<file path="config.mk">
export PLATFORM = asap7
export DESIGN_NAME = batch_issuer
export DESIGN_NICKNAME = d
export VERILOG_FILES = /design/src/rtl/batch_issuer.sv
export SDC_FILE = /design/constraint.sdc
export NUM_CORES = 1
export LEC_CHECK = 0
export BUFFER_PORTS_ARGS = -buffer_cell BUFx2_ASAP7_75t_R
export CORE_MARGIN = 1.5
export CORE_UTILIZATION = 50
export CORNER = BC
export CTS_CLUSTER_SIZE = 30
export DETAILED_ROUTE_END_ITERATION = 8
export PLACE_DENSITY = 0.78
export SLEW_MARGIN = 30
export SYNTH_ARGS = -nofsm -noshare
export SYNTH_HDL_FRONTEND = slang
export SYNTH_SLANG_ARGS = --single-unit
</file>
<file path="constraint.sdc">
# times in ps, capacitances in fF
create_clock -name clk -period 225 [get_ports clk]
set_input_delay 45 -clock clk [delete_from_list [all_inputs] [get_ports clk]]
set_output_delay 45 -clock clk [all_outputs]
set_load 5 [all_outputs]
</file>
<file path="src/rtl/batch_issuer.sv">
// Purpose: drains one built SBR by walking SBR -> SRR chain -> request chain and
//          issuing each request to the DRAM command generator, then invalidates the SBR.
// Ports:   start/sbr_id/busy/done/error/issued_count control, three synchronous
//          table read ports (sbr_rd_*, srr_rd_*, req_rd_*), iss_* valid/ready issue
//          port, sbr_clr_* invalidate pulse.
// Latency: first issue 3*RD_LAT cycles after start, RD_LAT per request within an
//          SRR, 2*RD_LAT when crossing to the next SRR.
// Backpressure: iss_valid and all iss_* fields hold until iss_ready; traversal
//          stalls in ISSUE while the downstream is not ready.
module batch_issuer #(
    parameter int REQ_W  = 8,
    parameter int SRR_W  = 6,
    parameter int SBR_W  = 4,
    parameter int ROW_W  = 16,
    parameter int BG_W   = 2,
    parameter int BK_W   = 2,
    parameter int RD_LAT = 2
) (
    input  logic             clk,
    input  logic             rst_n,
    input  logic             start,
    input  logic [SBR_W-1:0] sbr_id,
    output logic             busy,
    output logic             done,
    output logic             error,
    output logic [REQ_W-1:0] issued_count,
    output logic [SBR_W-1:0] sbr_rd_addr,
    input  logic [SRR_W-1:0] sbr_rd_head_srr,
    input  logic [SRR_W-1:0] sbr_rd_row_count,
    input  logic [REQ_W-1:0] sbr_rd_total_requests,
    input  logic [BG_W-1:0]  sbr_rd_bank_group,
    input  logic [BK_W-1:0]  sbr_rd_bank,
    output logic [SRR_W-1:0] srr_rd_addr,
    input  logic [REQ_W-1:0] srr_rd_head_req,
    input  logic [REQ_W-1:0] srr_rd_count,
    input  logic [SRR_W-1:0] srr_rd_next_srr,
    output logic [REQ_W-1:0] req_rd_addr,
    input  logic [REQ_W-1:0] req_rd_next_req,
    input  logic [ROW_W-1:0] req_rd_row,
    output logic             iss_valid,
    input  logic             iss_ready,
    output logic [REQ_W-1:0] iss_req_id,
    output logic [ROW_W-1:0] iss_row,
    output logic [BG_W-1:0]  iss_bank_group,
    output logic [BK_W-1:0]  iss_bank,
    output logic             iss_row_first,
    output logic             iss_last,
    output logic             sbr_clr_en,
    output logic [SBR_W-1:0] sbr_clr_addr
);

    typedef enum logic [2:0] {
        IDLE, RD_SBR, RD_SRR, RD_REQ, ISSUE, CLEAR, DONE
    } state_t;

    // Wait counter terminal value: data is sampled on the RD_LAT-th edge
    // after the address register was loaded.
    localparam logic [2:0] LAT_M1 = 3'(RD_LAT - 1);

    state_t           state_q, state_d;
    logic [2:0]       wait_q, wait_d;
    logic [SBR_W-1:0] sbr_addr_q, sbr_addr_d;
    logic [SRR_W-1:0] srr_addr_q, srr_addr_d;
    logic [REQ_W-1:0] req_addr_q, req_addr_d;
    logic [SRR_W-1:0] rows_left_q, rows_left_d;
    logic [REQ_W-1:0] reqs_left_q, reqs_left_d;
    logic [REQ_W-1:0] total_q, total_d;
    logic [BG_W-1:0]  bg_q, bg_d;
    logic [BK_W-1:0]  bk_q, bk_d;
    logic [SRR_W-1:0] srr_next_q, srr_next_d;
    logic [REQ_W-1:0] req_next_q, req_next_d;
    logic             row_first_q, row_first_d;
    logic [REQ_W-1:0] issued_q, issued_d;
    logic             error_q, error_d;
    logic             iss_valid_q, iss_valid_d;
    logic [REQ_W-1:0] iss_req_id_q, iss_req_id_d;
    logic [ROW_W-1:0] iss_row_q, iss_row_d;
    logic [BG_W-1:0]  iss_bg_q, iss_bg_d;
    logic [BK_W-1:0]  iss_bk_q, iss_bk_d;
    logic             iss_row_first_q, iss_row_first_d;
    logic             iss_last_q, iss_last_d;

    logic             rd_hit;
    logic [SRR_W-1:0] rows_dec;

    assign rd_hit   = (wait_q == LAT_M1);
    assign rows_dec = rows_left_q - SRR_W'(1);

    always_comb begin
        state_d         = state_q;
        wait_d          = 3'd0;
        sbr_addr_d      = sbr_addr_q;
        srr_addr_d      = srr_addr_q;
        req_addr_d      = req_addr_q;
        rows_left_d     = rows_left_q;
        reqs_left_d     = reqs_left_q;
        total_d         = total_q;
        bg_d            = bg_q;
        bk_d            = bk_q;
        srr_next_d      = srr_next_q;
        req_next_d      = req_next_q;
        row_first_d     = row_first_q;
        issued_d        = issued_q;
        error_d         = error_q;
        iss_valid_d     = iss_valid_q;
        iss_req_id_d    = iss_req_id_q;
        iss_row_d       = iss_row_q;
        iss_bg_d        = iss_bg_q;
        iss_bk_d        = iss_bk_q;
        iss_row_first_d = iss_row_first_q;
        iss_last_d      = iss_last_q;

        case (state_q)
            IDLE: begin
                if (start) begin
                    sbr_addr_d = sbr_id;
                    error_d    = 1'b0;
                    issued_d   = '0;
                    state_d    = RD_SBR;
                end
            end

            RD_SBR: begin
                if (!rd_hit) begin
                    wait_d = wait_q + 3'd1;
                end else begin
                    total_d = sbr_rd_total_requests;
                    bg_d    = sbr_rd_bank_group;
                    bk_d    = sbr_rd_bank;
                    if (sbr_rd_row_count == '0) begin
                        // Nothing was built here; leave the entry alone.
                        error_d = 1'b1;
                        state_d = DONE;
                    end else begin
                        rows_left_d = sbr_rd_row_count;
                        srr_addr_d  = sbr_rd_head_srr;
                        state_d     = RD_SRR;
                    end
                end
            end

            RD_SRR: begin
                if (!rd_hit) begin
                    wait_d = wait_q + 3'd1;
                end else begin
                    srr_next_d = srr_rd_next_srr;
                    if (srr_rd_count == '0) begin
                        // Empty row: flag it and move straight to the next SRR,
                        // using the pointer just read rather than the stored one.
                        error_d     = 1'b1;
                        rows_left_d = rows_dec;
                        if (rows_dec != '0) begin
                            srr_addr_d = srr_rd_next_srr;
                            state_d    = RD_SRR;
                        end else begin
                            state_d = CLEAR;
                        end
                    end else begin
                        reqs_left_d = srr_rd_count;
                        req_addr_d  = srr_rd_head_req;
                        row_first_d = 1'b1;
                        state_d     = RD_REQ;
                    end
                end
            end

            RD_REQ: begin
                if (!rd_hit) begin
                    wait_d = wait_q + 3'd1;
                end else begin
                    req_next_d      = req_rd_next_req;
                    iss_req_id_d    = req_addr_q;
                    iss_row_d       = req_rd_row;
                    iss_bg_d        = bg_q;
                    iss_bk_d        = bk_q;
                    iss_row_first_d = row_first_q;
                    iss_last_d      = (reqs_left_q == REQ_W'(1)) &&
                                      (rows_left_q == SRR_W'(1));
                    iss_valid_d     = 1'b1;
                    state_d         = ISSUE;
                end
            end

            ISSUE: begin
                if (iss_ready) begin
                    issued_d    = issued_q + REQ_W'(1);
                    reqs_left_d = reqs_left_q - REQ_W'(1);
                    row_first_d = 1'b0;
                    iss_valid_d = 1'b0;
                    if (reqs_left_q != REQ_W'(1)) begin
                        req_addr_d = req_next_q;
                        state_d    = RD_REQ;
                    end else begin
                        // Last request of this SRR: the tail's next pointer is
                        // never followed, traversal length comes from counts only.
                        rows_left_d = rows_dec;
                        if (rows_dec != '0) begin
                            srr_addr_d = srr_next_q;
                            state_d    = RD_SRR;
                        end else begin
                            state_d = CLEAR;
                        end
                    end
                end
            end

            CLEAR: begin
                if (issued_q != total_q) begin
                    error_d = 1'b1;
                end
                state_d = DONE;
            end

            DONE: begin
                state_d = IDLE;
            end

            default: begin
                state_d = IDLE;
            end
        endcase
    end

    always_ff @(posedge clk or negedge rst_n) begin
        if (!rst_n) begin
            state_q         <= IDLE;
            wait_q          <= 3'd0;
            sbr_addr_q      <= '0;
            srr_addr_q      <= '0;
            req_addr_q      <= '0;
            rows_left_q     <= '0;
            reqs_left_q     <= '0;
            total_q         <= '0;
            bg_q            <= '0;
            bk_q            <= '0;
            srr_next_q      <= '0;
            req_next_q      <= '0;
            row_first_q     <= 1'b0;
            issued_q        <= '0;
            error_q         <= 1'b0;
            iss_valid_q     <= 1'b0;
            iss_req_id_q    <= '0;
            iss_row_q       <= '0;
            iss_bg_q        <= '0;
            iss_bk_q        <= '0;
            iss_row_first_q <= 1'b0;
            iss_last_q      <= 1'b0;
        end else begin
            state_q         <= state_d;
            wait_q          <= wait_d;
            sbr_addr_q      <= sbr_addr_d;
            srr_addr_q      <= srr_addr_d;
            req_addr_q      <= req_addr_d;
            rows_left_q     <= rows_left_d;
            reqs_left_q     <= reqs_left_d;
            total_q         <= total_d;
            bg_q            <= bg_d;
            bk_q            <= bk_d;
            srr_next_q      <= srr_next_d;
            req_next_q      <= req_next_d;
            row_first_q     <= row_first_d;
            issued_q        <= issued_d;
            error_q         <= error_d;
            iss_valid_q     <= iss_valid_d;
            iss_req_id_q    <= iss_req_id_d;
            iss_row_q       <= iss_row_d;
            iss_bg_q        <= iss_bg_d;
            iss_bk_q        <= iss_bk_d;
            iss_row_first_q <= iss_row_first_d;
            iss_last_q      <= iss_last_d;
        end
    end

    // busy drops on the edge entering DONE, the same edge that raises done.
    assign busy           = (state_q != IDLE) && (state_q != DONE);
    assign done           = (state_q == DONE);
    assign error          = error_q;
    assign issued_count   = issued_q;
    assign sbr_rd_addr    = sbr_addr_q;
    assign srr_rd_addr    = srr_addr_q;
    assign req_rd_addr    = req_addr_q;
    assign iss_valid      = iss_valid_q;
    assign iss_req_id     = iss_req_id_q;
    assign iss_row        = iss_row_q;
    assign iss_bank_group = iss_bg_q;
    assign iss_bank       = iss_bk_q;
    assign iss_row_first  = iss_row_first_q;
    assign iss_last       = iss_last_q;
    assign sbr_clr_en     = (state_q == CLEAR);
    assign sbr_clr_addr   = sbr_addr_q;

endmodule

</file>
==> impl_metrics.json, run 1 <==
{
  "grt_pass1_wl_mm": 2.92,
  "yosys_register_bits": 105,
  "maxSlewHeadroom_pct": 76.5,
  "remaining_drc_errors": 0,
  "globalplace.congestion": 0.597,
  "p_comb_share_pct": 58.9,
  "arrival_ps": 258,
  "multi_input_comb_area_um2": 36.0,
  "port_buffers": 142,
  "grt.total_usage_pct": 8.99,
  "hold_buffers": 0,
  "ioPinCount": 143,
  "overflow": 0,
  "nets": 929,
  "drv_cap": 0,
  "path_buf_inv": 3,
  "outcome": "completed",
  "ys_top_cells_by_area": "DFFASRHQNx1 49%, AO21x1 7.6%, NAND2x1 4.9%",
  "seqCellArea_um2": 39.8,
  "clock-sinks": 105,
  "synth-seq-area-share_pct": 48.7,
  "crit_family": "simple AND/OR/NAND/NOR gates",
  "clk_path_buf_depth": 2,
  "instances_no_fill": 948,
  "syn_inst": 575,
  "min_path_type": "input port to asynchronous set/reset pin",
  "dr_total_vias": 6386,
  "grt_pass1_vias": 5894,
  "yosys_warnings": 1,
  "drv_slew": 0,
  "p_switching_mw": 1.83,
  "fp-row-count": 46,
  "synth.largest_area_cell": "DFFASRHQNx1",
  "ant_nets": 0,
  "grt_max_degree": 34,
  "cp-start-kind": "flip-flop",
  "fmax_mhz": 4500,
  "setup_tns_ps": 0,
  "seq_power_share_pct": 31.6,
  "fp.dieW_um": 15.8,
  "via_per_inst": 6.74,
  "clock_power_share_pct": 9.6,
  "htreeDepth": 3,
  "start_util_pct": 51.7,
  "core_um2": 158,
  "routed_wl_mm": 1.84,
  "synth_cell_types": 36,
  "leakagePower_nw": 50.7,
  "dp_hpwl_mm": 1.44,
  "cp-end-kind": "flip-flop",
  "crit_type": "flip-flop to flip-flop",
  "insertion_delay_ps": 50,
  "cts_tree": "done",
  "synth.top_cell.area_share_pct": 48.7,
  "min_period_ps": 222,
  "die_area_um2": 249,
  "cp_slowest_stage_delay_ps": 45,
  "tightest_slew_ps": 75.3,
  "numCtsBuffers": 9,
  "syn_area_um2": 81.8,
  "cpMostUsedCell": "BUFx6f",
  "internal_power_mw": 2.53,
  "drive_above_1_share_pct": 35.6,
  "clk_pin_slew_worst_paths_ps": 21,
  "clockRootBuffer": "BUFx4",
  "setup_viol": 0,
  "avgSynthCellArea_um2": 0.142,
  "antenna_cells": 0,
  "switching_share_pct": 42.0,
  "wl_per_cell_um": 1.94,
  "areaGrowthSynthToFinish_pct": 27.3,
  "finalHoldViolations": 0,
  "cpMaxStageDelayCell": "DFFASRHQNx1",
  "worstPathRequired_ps": 261,
  "clock_skew_ps": 3.60,
  "powerDensity_nw_per_um2": 41800,
  "drtIter0Drc": 194,
  "die_h_um": 15.8,
  "utilization_pct": 65.8,
  "nFillCells": 845,
  "critPathMaxFanout": 13,
  "fin_hold_ws_ps": 1.66,
  "dr.pass1.iters": 4,
  "ir_drop_mv": 10.2,
  "cp_cell_sequence": "BUFx6f -> INVx3 -> OR4x1 -> OR3x1 -> AO221x1 -> BUFx6f -> NAND2x1 -> OA21x2",
  "placed_cells": 923,
  "fin_crit_sh_pct": 98.8
}
worst reg2reg max path, stage delays in order, from the launching register on:
cell	delay [ps]
DFFASRHQNx1	45
BUFx6f	20
INVx3	13
OR4x1	31
OR3x1	28
AO221x1	26
BUFx6f	18
NAND2x1	12
OA21x2	17
flip-flops by register name, summed over array words and instances (netlist names), 3 cells and up:
register and count:
srr_next_q 6, req_rd_addr 8, req_next_q 8, iss_row 16
rows_left_q 6, reqs_left_q 8, wait_q 3, srr_rd_addr 6
iss_req_id 8, sbr_clr_addr 4, issued_count 8, total_q 8
state_q 3
synth_stat cells, drive strengths merged:
cell type  number
XOR2            1
OR2             9
AO21           73
AO32            7
XNOR2           6
OAI21          12
AND4            5
OAI22           3
DFFASRHQN     105
OR4             6
AND3           31
OR5             1
MAJ             1
INV            73
AND5            3
OR3            16
AND2           14
AOI21          18
AO221           9
AO222           1
TIEHI           1
BUF            34
AO22            5
OA21           39
OA211          14
NOR2           39
OA22            2
NAND2          47
metal layers:
layer  track usage (%)  routed length, um  up-vias
M1                   -                  -     2389
M2                20.4                649     3436
M3                17.7                868      489
M4                3.07                243       72
M5                2.95                 78        0
M6                   0                  0        0
M7                   0                  0        -
final cells by class:
type	count	area share (%)
repair buffers	195	15.1
flip-flops and latches	105	38.2
multi-input cells	362	34.5
clock inverters	4	0.574
inverters	73	3.18
clock buffers	12	1.44
well taps	92	2.58
tie cells	105	4.41
per-stage QoR:
| step | total power, mW | instance area [um^2] | worst slack (ps) |
|---|---|---|---|
| floorplan | 3.34 | 86.4 | 4.22 |
| global placement | 3.85 | 101 | 3.87 |
| detailed placement | 3.88 | 101 | 0.673 |
| CTS | 4.33 | 104 | 1.08 |
| global route | 4.50 | 104 | -0.218 |
| finish | 4.35 | 104 | 2.74 |
worst paths after layout:
kind | slack (ps) | cells after the start | endpoint | start
max | 3 | 8 | srr_rd_addr[4]$_DFFE_PN0P_ | state_q[2]$_DFFE_PN0P_
min | 2 | 1 | reqs_left_q[5]$_DFFE_PN0P_ | rst_n
max reg2reg | 3 | 8 | srr_rd_addr[4]$_DFFE_PN0P_ | state_q[2]$_DFFE_PN0P_
min reg2reg | 40 | 1 | req_rd_addr[4]$_DFFE_PN0P_ | req_rd_addr[4]$_DFFE_PN0P_
max in group asynchronous | 165 | 2 | total_q[0]$_DFFE_PN0P_ | rst_n
min in group clk | 5 | 2 | total_q[6]$_DFFE_PN0P_ | sbr_rd_total_requests[6]
power by group through the flow:
stage	clock [mW]	combinational (mW)	sequential (mW)
floorplan	0	1.95	1.39
global placement	0	2.45	1.40
detailed placement	0	2.48	1.41
CTS	0.422	2.54	1.38
global route	0.441	2.67	1.39
finish	0.417	2.56	1.37
timing repair:
| item | in CTS | in global routing |
|---|---|---|
| endpoints found under the setup margin | 3 | 9 |
| cloned | 1 | 0 |
| pin swaps | 0 | 3 |
| setup buffers | 5 | 3 |
| gates resized for setup | 5 | 7 |
cells in the final DEF, fill, tap and decap left out, types with 2 or more instances in the layout:
cell type    instances
BUFx4                9
AO221x1              9
NAND2x1             46
OAI22x1              3
TIEHIx1            105
AO32x1               7
OR4x1                6
BUFx6f              11
AO21x1              71
DFFASRHQNx1        105
AND5x1               3
OA211x2             14
AND3x1              30
XNOR2x2              5
NOR2x1              38
INVx4                2
AND2x2              14
OA22x2               2
AO22x1               5
AO21x2               2
INVx3                3
BUFx4f               2
OAI21x1             12
OA21x2              39
BUFx8                2
BUFx2              141
OR2x2                9
AOI21x1             18
INVx1               70
AND4x1               5
BUFx3               41
OR3x1               16
kinds of logic after synthesis:
kind of cell / Yosys count / share of synthesized area (%)
xor gates and xnor gates: 7 / 1.39
other: 1 / 0.0535
buffers and inverters: 107 / 7.49
DFF: 105 / 48.7
AOI/OAI and AO/OA: 183 / 23.5
adders and majority gates: 1 / 0.160
and+or+nand+nor: 171 / 18.8
(Power assumes the default switching activity.)
==> run 2: changes to the inputs <==
Settings changed: BUFFER_PORTS_ARGS -buffer_cell BUFx2_ASAP7_75t_R to not set, CORE_UTILIZATION 50 to 57, DONT_BUFFER_PORTS set to 1.
==> run 2 against run 1 <==
Compared with the run above:
- the run now ends with negative hold slack unresolved
- final area fell by 8.0%
- clock skew barely moved
- sequential power barely moved
- first-iteration DRC count fell by 4.1%
- highest routed layer unchanged
- largest cell class unchanged
- total power fell by 5.7%
- fmax shrank 0.11%
- critical path type unchanged
- global-route usage is 0.62 points higher
- combinational power fell by 9.0%
- count of clock-buffer cells in the layout unchanged
- clock power is 5% lower
==> impl_metrics.json, run 2 (synthesis gave the netlist of run 1 again) <==
{
  "core_um2": 139,
  "drv_slew": 0,
  "maxSlewHeadroom_pct": 36.2,
  "outcome": "finished with violations",
  "overflow": 0,
  "finalHoldViolations": 1,
  "fin_hold_ws_ps": -1.66,
  "setup_ws_ps": 2.50,
  "seq_power_share_pct": 33.6,
  "utilization_pct": 69.1,
  "clock_power_share_pct": 9.7,
  "cp_slowest_stage_delay_ps": 45,
  "grt_pass1_vias": 5549,
  "cpMaxStageDelayCell": "DFFASRHQNx1",
  "worstPathRequired_ps": 261,
  "insertion_delay_ps": 50,
  "powerDensity_nw_per_um2": 42900,
  "fin_crit_sh_pct": 98.9,
  "leakagePower_nw": 45.1,
  "ir_drop_mv": 15.7,
  "switching_share_pct": 43.4,
  "dr_total_vias": 6032,
  "placed_cell_area_um2": 89.9,
  "wl_m2_um": 606,
  "ant_nets": 0,
  "grt_pass1_wl_mm": 2.81,
  "min_period_ps": 223,
  "arrival_ps": 259,
  "clock_skew_ps": 3.64,
  "setup_viol": 0,
  "fmax_mhz": 4490,
  "die_h_um": 15.0,
  "instances_no_fill": 833,
  "via_per_inst": 7.24,
  "power_mw": 4.11,
  "critPathMaxFanout": 16,
  "die_area_um2": 224,
  "layout_common_cells": "105 x DFFASRHQNx1, 105 x TIEHIx1, 71 x INVx1, 71 x AO21x1, 46 x NAND2x1",
  "crit_type": "flip-flop to flip-flop",
  "drive_above_1_share_pct": 26.2,
  "clk_path_buf_depth": 2,
  "globalplace.congestion": 0.607,
  "areaGrowthSynthToFinish_pct": 17.1,
  "m3_length_um": 847,
  "remaining_drc_errors": 0,
  "dp_hpwl_mm": 1.35,
  "m4_wirelength_um": 255,
  "ioPinCount": 143,
  "start_util_pct": 59.0,
  "fp.dieW_um": 15.0,
  "cts_tree": "done",
  "clockRootBuffer": "BUFx4",
  "min_path_type": "input port to asynchronous set/reset pin",
  "internal_power_mw": 2.32,
  "cp-end-kind": "flip-flop",
  "routed_wl_mm": 1.81,
  "clk_pin_slew_worst_paths_ps": 22,
  "fp-row-count": 43,
  "clock-sinks": 105,
  "cp_cell_sequence": "BUFx6f -> NAND2x2 -> OR4x1 -> AND2x2 -> AO221x1 -> BUFx6f -> NAND2x1 -> OA21x2",
  "p_comb_share_pct": 56.7,
  "largest_reg_flops": 16,
  "drv_cap": 0,
  "antenna_cells": 0,
  "dr.pass1.iters": 6,
  "cp-start-kind": "flip-flop",
  "drtIter0Drc": 186,
  "grt.total_usage_pct": 9.61,
  "tightest_slew_ps": 204,
  "grt_max_degree": 106,
  "htreeDepth": 3,
  "wl_per_cell_um": 2.17,
  "numCtsBuffers": 9,
  "nets": 820,
  "place_ws_ps": 6.95,
  "cpMostUsedCell": "BUFx6f",
  "final_area_um2": 95.8,
  "placed_cells": 770,
  "rsz0062_at_grt": "true",
  "top_layer_used": "M5",
  "violations": "negative hold slack",
  "port_buffers": 0,
  "p_switching_mw": 1.78
}
run 2: critical path: cells and delay by family (launching register included):
kind,cells,cell delay [ps]
buffers and inverters,2,38
DFF,1,45
AOI/OAI and AO/OA,2,40
and+or+nand+nor,4,80
run 2: cell type report:
type                            count  area [um^2]
Inverter                           73         3.28
Fill cell                         692         42.8
Sequential cell                   105         39.8
Clock inverter                      4        0.627
Tap cell                           86         2.51
Multi-Input combinational cell    362         36.0
Tie cell                          105         4.59
Timing Repair Buffer               86         7.64
Clock buffer                       12         1.34
run 2: path summary, 6_finish.rpt:
path	start	endpoint	slack, ps	cells past startpoint
max	state_q[2]$_DFFE_PN0P_	srr_rd_addr[5]$_DFFE_PN0P_	2	8
max reg2reg	state_q[2]$_DFFE_PN0P_	srr_rd_addr[5]$_DFFE_PN0P_	2	8
min	rst_n	srr_next_q[5]$_DFFE_PN0P_	-2	1
min reg2reg	req_rd_addr[5]$_DFFE_PN0P_	req_rd_addr[5]$_DFFE_PN0P_	40	1
max in group asynchronous	rst_n	req_next_q[5]$_DFFE_PN0P_	164	1
min in group clk	req_rd_row[1]	iss_row[1]$_DFFE_PN0P_	3	2
run 2: power groups by stage:
stage | Clock, mW | Sequential (mW) | Combinational [mW]
after floorplan | 0 | 1.39 | 1.95
after detailed placement | 0 | 1.41 | 2.22
after global placement | 0 | 1.40 | 2.19
after CTS | 0.403 | 1.38 | 2.31
after global routing | 0.423 | 1.40 | 2.42
final | 0.398 | 1.38 | 2.33
run 2: timing repair:
| item | in CTS | in global routing |
|---|---|---|
| setup buffers | 6 | 2 |
| hold endpoints to repair | 139 | 5 |
| hold buffers | 34 | 5 |
| endpoints found under the setup margin | 2 | 5 |
run 2: routing by layer:
layer | track usage [%] | vias to the layer above
M2 | 20.8 | 3235
M3 | 18.7 | 527
M5 | 4.04 | 0
M1 | - | 2171
M4 | 3.86 | 99
M6 | 0 | 0
M7 | 0 | -
run 2: metrics by stage:
stage	hold slack [ps]	setup TNS [ps]
2_1_floorplan	28.1	0
3_5_place_dp	36.0	0
6_report	-1.66	0
3_3_place_gp	36.0	0
5_1_grt	0.0820	-0.703
4_1_cts	1.17	0
